File: config.mk
export PLATFORM = ihp-sg13g2
export DESIGN_NAME = fetch_pc_gen
export DESIGN_NICKNAME = d
export VERILOG_FILES = /design/src/rtl/fetch_pc_gen_pkg.sv /design/src/rtl/fetch_stage1_reg.sv /design/src/rtl/fetch_pc_gen.sv
export SDC_FILE = /design/constraint.sdc
export NUM_CORES = 1
export LEC_CHECK = 0
export BUFFER_PORTS_ARGS = -buffer_cell sg13g2_buf_2
export CAP_MARGIN = 25
export CORE_UTILIZATION = 56
export CTS_CLUSTER_SIZE = 4
export DETAILED_ROUTE_END_ITERATION = 7
export GPL_ROUTABILITY_DRIVEN = 0
export PLACE_DENSITY = 0.87
export SYNTH_ARGS = -nofsm -noshare
export SYNTH_HDL_FRONTEND = slang
export SYNTH_SLANG_ARGS = --single-unit
File: constraint.sdc
create_clock -name clk -period 3.3 [get_ports clk]
set_input_delay 0 -clock clk [delete_from_list [all_inputs] [get_ports clk]]
set_output_delay 0 -clock clk [all_outputs]
set_load 0.05 [all_outputs]
File: src/rtl/fetch_pc_gen_pkg.sv
// Shared front-end definitions for the stage-0 fetch PC generator.
package fetch_pc_gen_pkg;

    localparam logic [31:0] DEFAULT_RESET_PC  = 32'h1C00_0000;
    localparam int          FETCH_GROUP_BYTES = 16;
    // log2(FETCH_GROUP_BYTES): byte-offset bits inside one fetch group
    localparam int          GROUP_OFFSET_W    = 4;
    localparam int          SLOT_W            = 4;

    typedef enum logic [1:0] {
        ST_BOOT = 2'd0,
        ST_RUN  = 2'd1,
        ST_HALT = 2'd2
    } fetch_state_t;

endpackage

File: src/rtl/fetch_stage1_reg.sv
// Stage-1 fetch-group register: flush invalidates, hold freezes, otherwise capture.
module fetch_stage1_reg
    import fetch_pc_gen_pkg::*;
(
    input  logic              clk,
    input  logic              rst_n,
    input  logic              flush_en,
    input  logic              hold,
    input  logic              group_vld,
    input  logic [31:0]       group_pc,
    input  logic [SLOT_W-1:0] group_mask,
    input  logic              btb_hit,
    input  logic [31:0]       btb_target,
    output logic [31:0]       pc_s1,
    output logic              vld_s1,
    output logic [SLOT_W-1:0] mask_s1,
    output logic              taken_s1,
    output logic [31:0]       target_s1
);

    logic taken;

    // A prediction only counts when the group itself is a real fetch
    assign taken = group_vld & btb_hit;

    // Flush has priority over hold; on flush only the valid bit changes
    always_ff @(posedge clk or negedge rst_n) begin
        if (!rst_n) begin
            pc_s1     <= '0;
            vld_s1    <= 1'b0;
            mask_s1   <= '0;
            taken_s1  <= 1'b0;
            target_s1 <= '0;
        end else if (flush_en) begin
            vld_s1    <= 1'b0;
        end else if (!hold) begin
            pc_s1     <= group_pc;
            vld_s1    <= group_vld;
            mask_s1   <= group_vld ? group_mask : '0;
            taken_s1  <= taken;
            target_s1 <= taken ? btb_target : '0;
        end
    end

endmodule

File: src/rtl/fetch_pc_gen.sv
// Stage-0 fetch PC generator: owns the fetch PC and fetch-request FSM.
//
//   state | meaning
//   BOOT  | first cycle after reset, no request issued
//   RUN   | issuing one fetch group per cycle
//   HALT  | IDLE executed; waits for a backend redirect
module fetch_pc_gen
    import fetch_pc_gen_pkg::*;
#(
    parameter logic [31:0] RESET_PC = DEFAULT_RESET_PC
) (
    input  logic              clk,
    input  logic              rst_n,
    input  logic              flush_en,
    input  logic [31:0]       flush_PC,
    input  logic              fetch_stop,
    input  logic              hold_stage1_2,
    input  logic              BTB_hit,
    input  logic [31:0]       PC_target,
    input  logic [SLOT_W-1:0] inst_vld_stage0,
    output logic [31:0]       PC,
    output logic              PC_vld,
    output logic [31:0]       PC_stage1,
    output logic              vld_stage1,
    output logic [SLOT_W-1:0] inst_vld_stage1,
    output logic              pred_taken_stage1,
    output logic [31:0]       pred_target_stage1
);

    localparam logic [31-GROUP_OFFSET_W:0] GROUP_INC = 1;

    fetch_state_t                state_q, state_d;
    logic [31:0]                 pc_q, pc_d;
    logic [31-GROUP_OFFSET_W:0]  group_next;
    logic                        advance;
    logic [1:0]                  unused_flush_lsb;

    // Redirect targets are word aligned; the low bits are dropped
    assign unused_flush_lsb = flush_PC[1:0];

    assign PC         = pc_q;
    assign PC_vld     = (state_q == ST_RUN);
    assign group_next = pc_q[31:GROUP_OFFSET_W] + GROUP_INC;
    // PC moves on its own only while running, not stalled and not stopping
    assign advance    = PC_vld & ~hold_stage1_2 & ~fetch_stop;

    // State and fetch PC registers
    always_ff @(posedge clk or negedge rst_n) begin
        if (!rst_n) begin
            state_q <= ST_BOOT;
            pc_q    <= RESET_PC;
        end else begin
            state_q <= state_d;
            pc_q    <= pc_d;
        end
    end

    // Next state: redirect always resumes fetching, IDLE parks the FSM
    always_comb begin
        state_d = state_q;
        if (flush_en) begin
            state_d = ST_RUN;
        end else begin
            case (state_q)
                ST_BOOT: state_d = ST_RUN;
                ST_RUN:  state_d = fetch_stop ? ST_HALT : ST_RUN;
                ST_HALT: state_d = ST_HALT;
                default: state_d = ST_BOOT;
            endcase
        end
    end

    // Next PC: redirect, then hold/idle, then prediction, then fall-through
    always_comb begin
        pc_d = pc_q;
        if (flush_en) begin
            pc_d = {flush_PC[31:2], 2'b00};
        end else if (advance) begin
            if (BTB_hit) begin
                pc_d = PC_target;
            end else begin
                pc_d = {group_next, {GROUP_OFFSET_W{1'b0}}};
            end
        end
    end

    fetch_stage1_reg u_stage1 (
        .clk        (clk),
        .rst_n      (rst_n),
        .flush_en   (flush_en),
        .hold       (hold_stage1_2),
        .group_vld  (PC_vld),
        .group_pc   (pc_q),
        .group_mask (inst_vld_stage0),
        .btb_hit    (BTB_hit),
        .btb_target (PC_target),
        .pc_s1      (PC_stage1),
        .vld_s1     (vld_stage1),
        .mask_s1    (inst_vld_stage1),
        .taken_s1   (pred_taken_stage1),
        .target_s1  (pred_target_stage1)
    );

endmodule

==> results of run 1 <==
[metal layers]
metal / vias to the layer above / routed length, um
Metal1: 2576 / -
Metal2: 2648 / 12800
Metal3: 498 / 10700
Metal4: 24 / 3540
Metal5: - / 82
[through the flow]
| stage | std cells | worst slack [ns] |
|---|---|---|
| CTS | 838 | 1.20 |
| global placement | 731 | 1.56 |
| floorplan | 540 | 1.80 |
| detailed placement | 731 | 1.52 |
| finish | 838 | 0.983 |
| global route | 838 | 0.923 |
[registers in the layout, summed over array words and instances, names as in the netlist]
register and flops:
PC 32, state_q 2, u_stage1.mask_s1 4, u_stage1.pc_s1 32
u_stage1.taken_s1 1, u_stage1.target_s1 32, u_stage1.vld_s1 1
[final cells by class]
| class | count | area (um2) |
|---|---|---|
| Timing Repair Buffer | 317 | 3360 |
| Fill cell | 603 | 3920 |
| Multi-Input combinational cell | 335 | 3530 |
| Inverter | 57 | 319 |
| Clock buffer | 17 | 392 |
| Clock inverter | 8 | 43.5 |
| Sequential cell | 104 | 5090 |
[layout by cell type, fill, tap and decap left out, types with 13 or more instances in the layout]
| cell | netlist | final |
|---|---|---|
| nand2_1 | 47 | 47 |
| inv_1 | 54 | 62 |
| a221oi_1 | 13 | 13 |
| a22oi_1 | 48 | 48 |
| buf_2 | 8 | 174 |
| mux2_1 | 29 | 29 |
| nor3_1 | 18 | 18 |
| nand3_1 | 23 | 23 |
| buf_8 | 4 | 16 |
| dfrbpq_1 | 104 | 104 |
| buf_1 | 24 | 61 |
| nor2_1 | 26 | 26 |
| o21ai_1 | 38 | 38 |
| a21oi_1 | 26 | 26 |
| dlygate4sd3_1 | 0 | 82 |
[power groups by stage]
| stage | registers [mW] | clock network (mW) | logic [mW] |
|---|---|---|---|
| global placement | 1.99 | 0 | 0.681 |
| detailed placement | 2.00 | 0 | 0.696 |
| CTS | 1.98 | 0.695 | 0.769 |
| global route | 2.00 | 0.742 | 0.830 |
| floorplan | 2.23 | 0 | 0.226 |
| finish | 1.99 | 0.688 | 0.787 |
[worst max-delay path by stage]
stage / to / cells past startpoint
after CTS: PC[24] / 7
final: PC[31] / 6
after floorplan: PC[29] / 8
after detailed placement: PC[27] / 6
after global routing: PC[31] / 6
after global placement: PC[26] / 6
[cell families after synthesis]
group | count (synthesis) | share of synthesized area, %
AO/OA/AOI/OAI | 134 | 14.8
XOR/XNOR | 3 | 0.460
buffers and inverters | 101 | 8.86
flip-flops | 104 | 53.8
multiplexers | 30 | 5.77
AND/OR/NAND/NOR | 168 | 16.2
[worst min-delay path, stage by stage]
cell     delay (ns)
buf_2          0.08
or2_1          0.13
a22oi_1        0.09
inv_1          0.03
[repair_timing]
action / 4_1_cts / 5_1_grt
setup endpoints to repair: 0 / 0
hold buffers: 82 / 0
hold endpoints to repair: 75 / 0
setup buffers: 0 / 0
gates resized for setup: 0 / 0
==> qor.txt, run 1 <==
Tap Cells = 0
Iter 0 DRT Violations = 603
Yosys top cell by area = dfrbpq_1
Worst Skew = 0.00598 ns
DIE AREA = 27200 um2
Clock Latency Late Sink = 0.34 ns
GR Overflow Total = 0
DRT antenna net count = 0
post-synthesis sequential area ratio = 53.8%
Clock Tree Buf Depth = 2
Hold Startpoint = hold_stage1_2
worst hold slack = 0.0556 ns
setup TNS = 0 ns
CP Launch Point = PC[7]
Internal Power = 2.55 mW
synth cell count leaders = dfrbpq_1, inv_1, a22oi_1
Max Fclk = 0.432 GHz
Seq cells post-synth = 104
Std-Cell Rows = 34
total power = 3.46 mW
critical path's top delay family = simple AND/OR/NAND/NOR gates
Final period util = 70.2%
count of final hold-check violations = 0
CP endpoint kind = flip-flop
I/O pin count = 177
switching share of power = 26.3%
largest net degree at the start of global routing = 17
Remaining DRCs = 0
final instance area = 12700 um2
placed instance area = 11000 um2
Final Critical Period = 2.32 ns
Metal2 Use GR = 35.7%
Syn-to-layout area delta = 34.6%
antenna violations before repair = 0
CP max-delay cell = nand4_1
Avg Vias per Cell = 6.86
gr usage total = 13.5%
CP arrival = 2.54 ns
Max Cap Violations = 0
RSZ-0062 raised after global routing = no
clock slew at reported path FFs = 0.04 ns
crit path buf inv count = 1
ant diodes = 0
Final Max Tran Viols = 0
DR pass1 iterations = 5
RR Startpoint = PC[7]
Worst VDD drop = 4.71 mV
P per Cell Area = 272 nW/um2
R2R Path End = PC[31]
Comb pwr share = 22.7%
Pleak = 367 nW
Crit path largest cell delay = 0.44 ns
post-synthesis cell type count = 39
Mapped Cells = 540
vias in the first global route = 5465
die height = 165 um
Switching Power = 0.911 mW
hold path endpoint = u_stage1.target_s1[19]
actual slew at the worst max-slew pin = 0.472 ns
Cell Area, Synth = 9460 um2
Tightest Hold Check Type = primary input to flip-flop
post-DR wirelength/cell = 32.4 um
Util after Layout = 76.5%
first-pass GRT wire length = 40.7 mm
H-tree lvl count = 4
CTS Buf Count = 17
Port-buffer cells = 174
internal reg-to-reg setup slack = 0.98 ns
share of the synthesized area in the top cell type = 53.8%
violated checks = fanout limit
# setup viols final = 0
CP Max Fanout = 7
Worst setup SP type = flip-flop
Slew headroom = 81.2%
Vias = 5746
max-fanout violation count = 1
Die W = 165 um
Final HPWL DP = 18.7 mm
dominant synthesized flop cell = dfrbpq_1
Setup CP Type = flip-flop to flip-flop
worst path cell trace = nand4_1 > nor4_2 > nand3_1 > nor3_1 > a221oi_1 > dlygate4sd3_1
most frequent cell after synthesis = dfrbpq_1
Worst Reg-to-Reg Cells = 6
Syn Nets = 614
Sink Count = 104
initial core utilization = 56.8%
status = complete, but fails checks
Synthesis Warnings = 1
fin nets = 906
syn_area_per_cell = 17.5 um2
top area cells in the synthesized netlist = dfrbpq_1, mux2_1, a22oi_1, o21ai_1, nand2_1
TritonCTS clock tree = built
layout cell share with drive strength beyond 1 = 24.1%
hold path depth = 4
Post-Route WL = 27.2 mm
core box area = 16700 um2
Req. time, crit path = 3.52 ns
GR Util Metal4 = 2.15%
CTS Root Cell = buf_4
Metal3 Use GR = 18.4%
clock network power share = 19.9%
busiest grt layer = Metal2
sequential group share of total power = 57.4%
(Power assumes the default switching activity.)
==> inputs of run 2 (changes only) <==
- CORE_UTILIZATION: 56 -> 47
- PLACE_DENSITY: 0.87 -> 0.78
- clock period: 3.3 -> 1.88 ns (I/O delays scaled with it)
==> run 2 against run 1 <==
- critical path depth up 1
- hold slack worse by 0.029 ns
- combinational power up 70%
- clock power rose to 2.8 times the previous value
- worst setup slack worse by 0.87 ns
- sequential cell count unchanged
- critical endpoint is now PC[11]
- sequential power up 75%
- clock skew up 0.0048 ns
- non-clock buffer count down 6
- the flow still finishes with violations (fanout limit)
- via count down 8.3%
- design area up 1.6%
==> qor.txt, run 2 (synthesis results as in run 1) <==
status = complete, but fails checks
violated checks = fanout limit
worst hold slack = 0.0261 ns (-0.0295 ns)
Slew headroom = 78.3% (-2.9 points)
initial core utilization = 47.8% (-9.0 points)
setup TNS = 0 ns (unchanged)
Worst Reg-to-Reg Cells = 7 (+1)
CTS Root Cell = buf_8
critical path's top delay family = buffers and inverters
vias in the first global route = 5213 (-4.6%)
dpl cells = 735 (+0.55%)
area occupied by multi-input gates = 3530 um2 (unchanged)
RR Startpoint = PC[7]
Vias = 5269 (-8.3%)
fin nets = 900 (-0.66%)
busiest grt layer = Metal2
Std-Cell Rows = 37 (+8.8%)
TritonCTS clock tree = built
CP Max Fanout = 7 (unchanged)
first-pass GRT wire length = 38.3 mm (-5.9%)
H-tree lvl count = 4 (unchanged)
Non-Filler Instances = 832 (-0.72%)
Syn-to-layout area delta = 36.8%
layout cell share with drive strength beyond 1 = 25.0% (+0.89 points)
gr usage total = 10.9% (-2.6 points)
Port-buffer cells = 174 (unchanged)
Req. time, crit path = 2.06 ns (-1.46 ns)
Avg Vias per Cell = 6.33 (-7.6%)
Worst Skew = 0.0108 ns (+0.00479 ns)
commonest non-fill, non-tap cell in the layout = buf_2
actual slew at the worst max-slew pin = 0.544 ns (+0.0724 ns)
antenna violations before repair = 0 (unchanged)
clock slew at reported path FFs = 0.03 ns (about the same)
Clock Latency Late Sink = 0.30 ns (-0.04 ns)
CTS Buf Count = 17 (unchanged)
Clock Tree Buf Depth = 2 (unchanged)
die height = 177 um (+7.2%)
Max Cap Violations = 0 (unchanged)
hold path depth = 5 (+1)
internal reg-to-reg setup slack = 0.11 ns (-0.87 ns)
Worst setup SP type = flip-flop
DR pass1 iterations = 5 (unchanged)
Die W = 177 um (+7.2%)
# setup viols final = 0 (unchanged)
Setup CP Type = flip-flop to flip-flop
Post-Place Setup Slack = 0.307 ns (-1.22 ns)
Hold Startpoint = flush_PC[22]
fillers = 953 (+58%)
Final Max Tran Viols = 0 (unchanged)
max-fanout violation count = 1 (unchanged)
R2R Path End = PC[11]
most frequent cells in the layout = buf_2, dfrbpq_1, dlygate4sd3_1, inv_1, buf_1
Metal3 Use GR = 16.0% (-2.5 points)
GR Overflow Total = 0 (unchanged)
Tightest Hold Check Type = primary input to flip-flop
worst path cell trace = nand4_1 > buf_1 > nor2_1 > mux2_1 > o21ai_1 > o21ai_1 > dlygate4sd3_1
Pleak = 536 nW (+46%)
sequential cell area = 5090 um2 (unchanged)
Final Worst Setup Slack = 0.112 ns (-0.871 ns)
RSZ-0062 raised after global routing = no
CP endpoint kind = flip-flop
Post-Route WL = 25.7 mm (-5.6%)
count of final hold-check violations = 0 (unchanged)
Metal2 Use GR = 28.4% (-7.3 points)
ant diodes = 0 (unchanged)
core box area = 19800 um2 (+19%)
Remaining DRCs = 0 (unchanged)
post-DR wirelength/cell = 30.9 um (-4.9%)
Worst VDD drop = 7.73 mV (+64%)
Sink Count = 104 (unchanged)
hold path endpoint = PC[22]
DRT antenna net count = 0 (unchanged)
largest net degree at the start of global routing = 17 (unchanged)
Most common cell on crit path = o21ai_1
Iter 0 DRT Violations = 315 (-48%)
CP max-delay cell = dlygate4sd3_1
Tap Cells = 0 (unchanged)
I/O pin count = 177 (unchanged)
CP arrival = 1.95 ns (-0.59 ns)
Final HPWL DP = 19.4 mm (+3.9%)
DIE AREA = 31300 um2 (+15%)
Final Critical Period = 1.77 ns (-0.549 ns)
Final period util = 94.0% (+24 points)
P per Cell Area = 523 nW/um2 (+92%)
Util after Layout = 65.4% (-11 points)
crit path buf inv count = 2 (+1)
Max Fclk = 0.566 GHz (+31%)
Crit path largest cell delay = 0.38 ns (-0.06 ns)
GR Util Metal4 = 0.708% (-1.4 points)
[run 2: cell count changes in the layout (fill, tap and decap cells not counted), sizes merged]
| cell | delta |
|---|---|
| buf | +7 |
| dlygate4sd3 | -13 |
[run 2: tightest hold or removal path: stages]
cell,delay (ns)
buf_2,0.06
nor2_1,0.06
o21ai_1,0.08
o21ai_1,0.05
a221oi_1,0.03
[run 2: area by class of cell]
type	count	share of cell area [%]
clock buffers	17	5.79
inverters	57	2.47
flip-flops and latches	104	39.3
clock inverters	8	0.336
multi-input cells	335	27.3
repair buffers	311	24.8
[run 2: worst max-delay path by stage]
stage                      from  endpoint  slack [ns]  cells after the start
after global placement    PC[7]    PC[17]        0.36                      6
after CTS                 PC[7]    PC[19]         0.1                      6
after floorplan           PC[4]    PC[29]        0.38                      8
after global routing      PC[7]    PC[11]        0.03                      7
final                     PC[7]    PC[11]        0.11                      7
after detailed placement  PC[7]    PC[17]        0.31                      6
[run 2: metrics by stage]
step           total power [mW]  instance area, um2
2_1_floorplan              4.32                9460
3_3_place_gp               4.70               11000
3_5_place_dp               4.74               11000
4_1_cts                    6.78               12900
5_1_grt                    6.97               12900
6_report                   6.77               12900
[run 2: layer usage]
| metal | part of all wire (%) | wire [um] | vias to the layer above |
|---|---|---|---|
| Metal1 | - | - | 2553 |
| Metal2 | 51 | 13000 | 2425 |
| Metal3 | 42 | 10700 | 291 |
| Metal4 | 7.5 | 1920 | 0 |
| Metal5 | 0 | 0 | - |
[run 2: timing repair]
action / in CTS / in global routing
endpoints found under the hold margin: 69 / 0
setup buffers: 0 / 3
resized for setup: 0 / 0
hold buffers: 69 / 0
setup endpoints to repair: 0 / 1
[run 2: power by group]
part           total (mW)  switching (mW)  internal (mW)
sequential           3.49           0.149           3.34
combinational        1.34           0.875          0.466
clock                1.94           0.658           1.29
total                6.77            1.68           5.09
==> inputs of run 3 (changes only) <==
- CORE_ASPECT_RATIO: default -> 0.8
==> run 3 against run 2 <==
- the flow still finishes with violations (fanout limit)
- sequential cell count unchanged
- clock skew down 0.0092 ns
- total power down 0.33%
- register-to-register slack worse by 0.05 ns
- via count down 1.7%
- design area up 0.18%
- count of clock-buffer cells in the layout unchanged
- fmax down 2.9%
- first-iteration DRC count up 45%
- wire length down 1.9%
- sequential power about the same
- hold slack better by 0.0020 ns
==> qor.txt, run 3 (synthesis results as in run 1) <==
RR Startpoint = PC[7]
Setup CP Type = flip-flop to flip-flop
DIE AREA = 31400 um2 (+0.20%)
Iter 0 DRT Violations = 456 (+45%)
CP endpoint kind = flip-flop
violated checks = fanout limit
TritonCTS clock tree = built
Syn-to-layout area delta = 37.1%
core box area = 19700 um2 (-0.53%)
P per Cell Area = 520 nW/um2 (-0.51%)
routed wl Metal3 = 11.6 mm (+8.3%)
CP Max Fanout = 7 (unchanged)
internal reg-to-reg setup slack = 0.06 ns (-0.05 ns)
fillers = 934 (-2.0%)
placed instance area = 11000 um2 (about the same)
status = complete, but fails checks
Hold Startpoint = flush_PC[22]
critical path's top delay family = buffers and inverters
DRT antenna net count = 0 (unchanged)
Worst Skew = 0.00161 ns (-0.00915 ns)
Tap Cells = 0 (unchanged)
layout cell share with drive strength beyond 1 = 25.2% (+0.21 points)
Worst VDD drop = 15.8 mV (+100%)
first-pass GRT wire length = 37.8 mm (-1.4%)
H-tree lvl count = 4 (unchanged)
Crit path largest cell delay = 0.39 ns (about the same)
Tightest Hold Check Type = primary input to flip-flop
Metal4 WL = 1.30 mm (-32%)
Max Cap Violations = 0 (unchanged)
GR Util Metal4 = 0.351% (-0.36 points)
initial core utilization = 48.0% (+0.26 points)
Die W = 194 um (+9.5%)
Final HPWL DP = 19.2 mm (-1.2%)
Worst setup SP type = flip-flop
Clock Tree Buf Depth = 2 (unchanged)
most frequent cells in the layout = buf_2, dfrbpq_1, dlygate4sd3_1, buf_1, inv_1
Remaining DRCs = 0 (unchanged)
Worst Reg-to-Reg Cells = 8 (+1)
antenna violations before repair = 0 (unchanged)
CTS Root Cell = buf_8
hold path endpoint = PC[22]
GR Overflow Total = 0 (unchanged)
commonest non-fill, non-tap cell in the layout = buf_2
Max Fclk = 0.549 GHz (-2.9%)
hold path depth = 5 (unchanged)
clock slew at reported path FFs = 0.03 ns (about the same)
RSZ-0062 raised after global routing = no
total power = 6.75 mW (-0.33%)
Vias = 5179 (-1.7%)
ant diodes = 0 (unchanged)
Req. time, crit path = 2.06 ns (about the same)
Avg Vias per Cell = 6.22 (-1.8%)
CTS Buf Count = 17 (unchanged)
actual slew at the worst max-slew pin = 0.456 ns (-0.0887 ns)
Sink Count = 104 (unchanged)
largest net degree at the start of global routing = 17 (unchanged)
count of final hold-check violations = 0 (unchanged)
crit path buf inv count = 3 (+1)
I/O pin count = 177 (unchanged)
CP max-delay cell = dlygate4sd3_1
R2R Path End = PC[15]
DR pass1 iterations = 4 (-1)
post-DR wirelength/cell = 30.3 um (-2.0%)
max-fanout violation count = 1 (unchanged)
Post-Route WL = 25.2 mm (-1.9%)
worst path cell trace = nand4_1 > nor4_2 > buf_2 > buf_1 > xor2_1 > o21ai_1 > nand2_1 > dlygate4sd3_1
die height = 162 um (-8.5%)
vias in the first global route = 5307 (+1.8%)
final instance area = 13000 um2 (+0.18%)
Std-Cell Rows = 33 (-11%)
Port-buffer cells = 174 (unchanged)
Clock Latency Late Sink = 0.30 ns (about the same)
Metal2 Use GR = 25.5% (-2.8 points)
busiest grt layer = Metal2
setup TNS = 0 ns (unchanged)
# setup viols final = 0 (unchanged)
Pleak = 529 nW (-1.3%)
Final Critical Period = 1.82 ns (+0.0531 ns)
Slew headroom = 81.8% (+3.5 points)
Final period util = 96.9% (+2.8 points)
Metal2 wire length = 12.3 mm (-5.7%)
fin nets = 901 (+0.11%)
gr usage total = 10.6% (-0.31 points)
Final Max Tran Viols = 0 (unchanged)
Metal3 Use GR = 17.3% (+1.3 points)
CP arrival = 2.00 ns (+0.05 ns)
[run 3: per-stage QoR]
step,std cells,worst slack (ns),hold WS [ns],utilization [%]
3_3_place_gp,735,0.315,0.166,55.9
4_1_cts,830,0.0321,0.00957,65.7
2_1_floorplan,540,0.379,0.0970,-
6_report,833,0.0589,0.0281,65.8
3_5_place_dp,735,0.276,0.170,55.9
5_1_grt,833,0.00221,0.0284,65.8
[run 3: area by class of cell]
cell class / instances / area [um2] / area share [%]
timing repair buffer: 312 / 3230 / 24.9
multi-input combinational: 335 / 3540 / 27.3
inverter: 57 / 321 / 2.48
clock inverter: 8 / 43.5 / 0.336
sequential: 104 / 5090 / 39.3
clock buffer: 17 / 749 / 5.78
[run 3: repair_timing]
| item | CTS | global route |
|---|---|---|
| endpoints found under the hold margin | 70 | 0 |
| endpoints found under the setup margin | 0 | 3 |
| resized for setup | 0 | 2 |
| hold buffers | 70 | 0 |
| setup buffers | 0 | 3 |
[run 3: worst max path at each step]
stage                     cells after the start                      to  slack, ns  startpoint
final                                         8                  PC[15]       0.06       PC[7]
after global routing                          8                  PC[15]      0.002       PC[7]
after CTS                                     7                  PC[15]       0.03       PC[7]
after detailed placement                      7  u_stage1.target_s1[27]       0.28  state_q[1]
after global placement                        7  u_stage1.target_s1[27]       0.32  state_q[1]
after floorplan                               8                  PC[29]       0.38       PC[4]
[run 3: layer usage]
metal | vias up | share of wire (%)
Metal2 | 2405 | 49
Metal3 | 213 | 46
Metal1 | 2559 | -
Metal5 | - | 0.028
Metal4 | 2 | 5.2
[run 3: worst register-to-register path: cells and delay by family, from the launching register on]
kind,cells,stage delay (ns)
buf+inv,3,0.68
simple gates,3,0.58
flops,1,0.26
xor+xnor,1,0.09
compound gates,1,0.11
[run 3: where the power goes]
group          internal [mW]  switching [mW]
Sequential              3.34           0.149
Combinational          0.465           0.868
Clock                   1.29           0.645
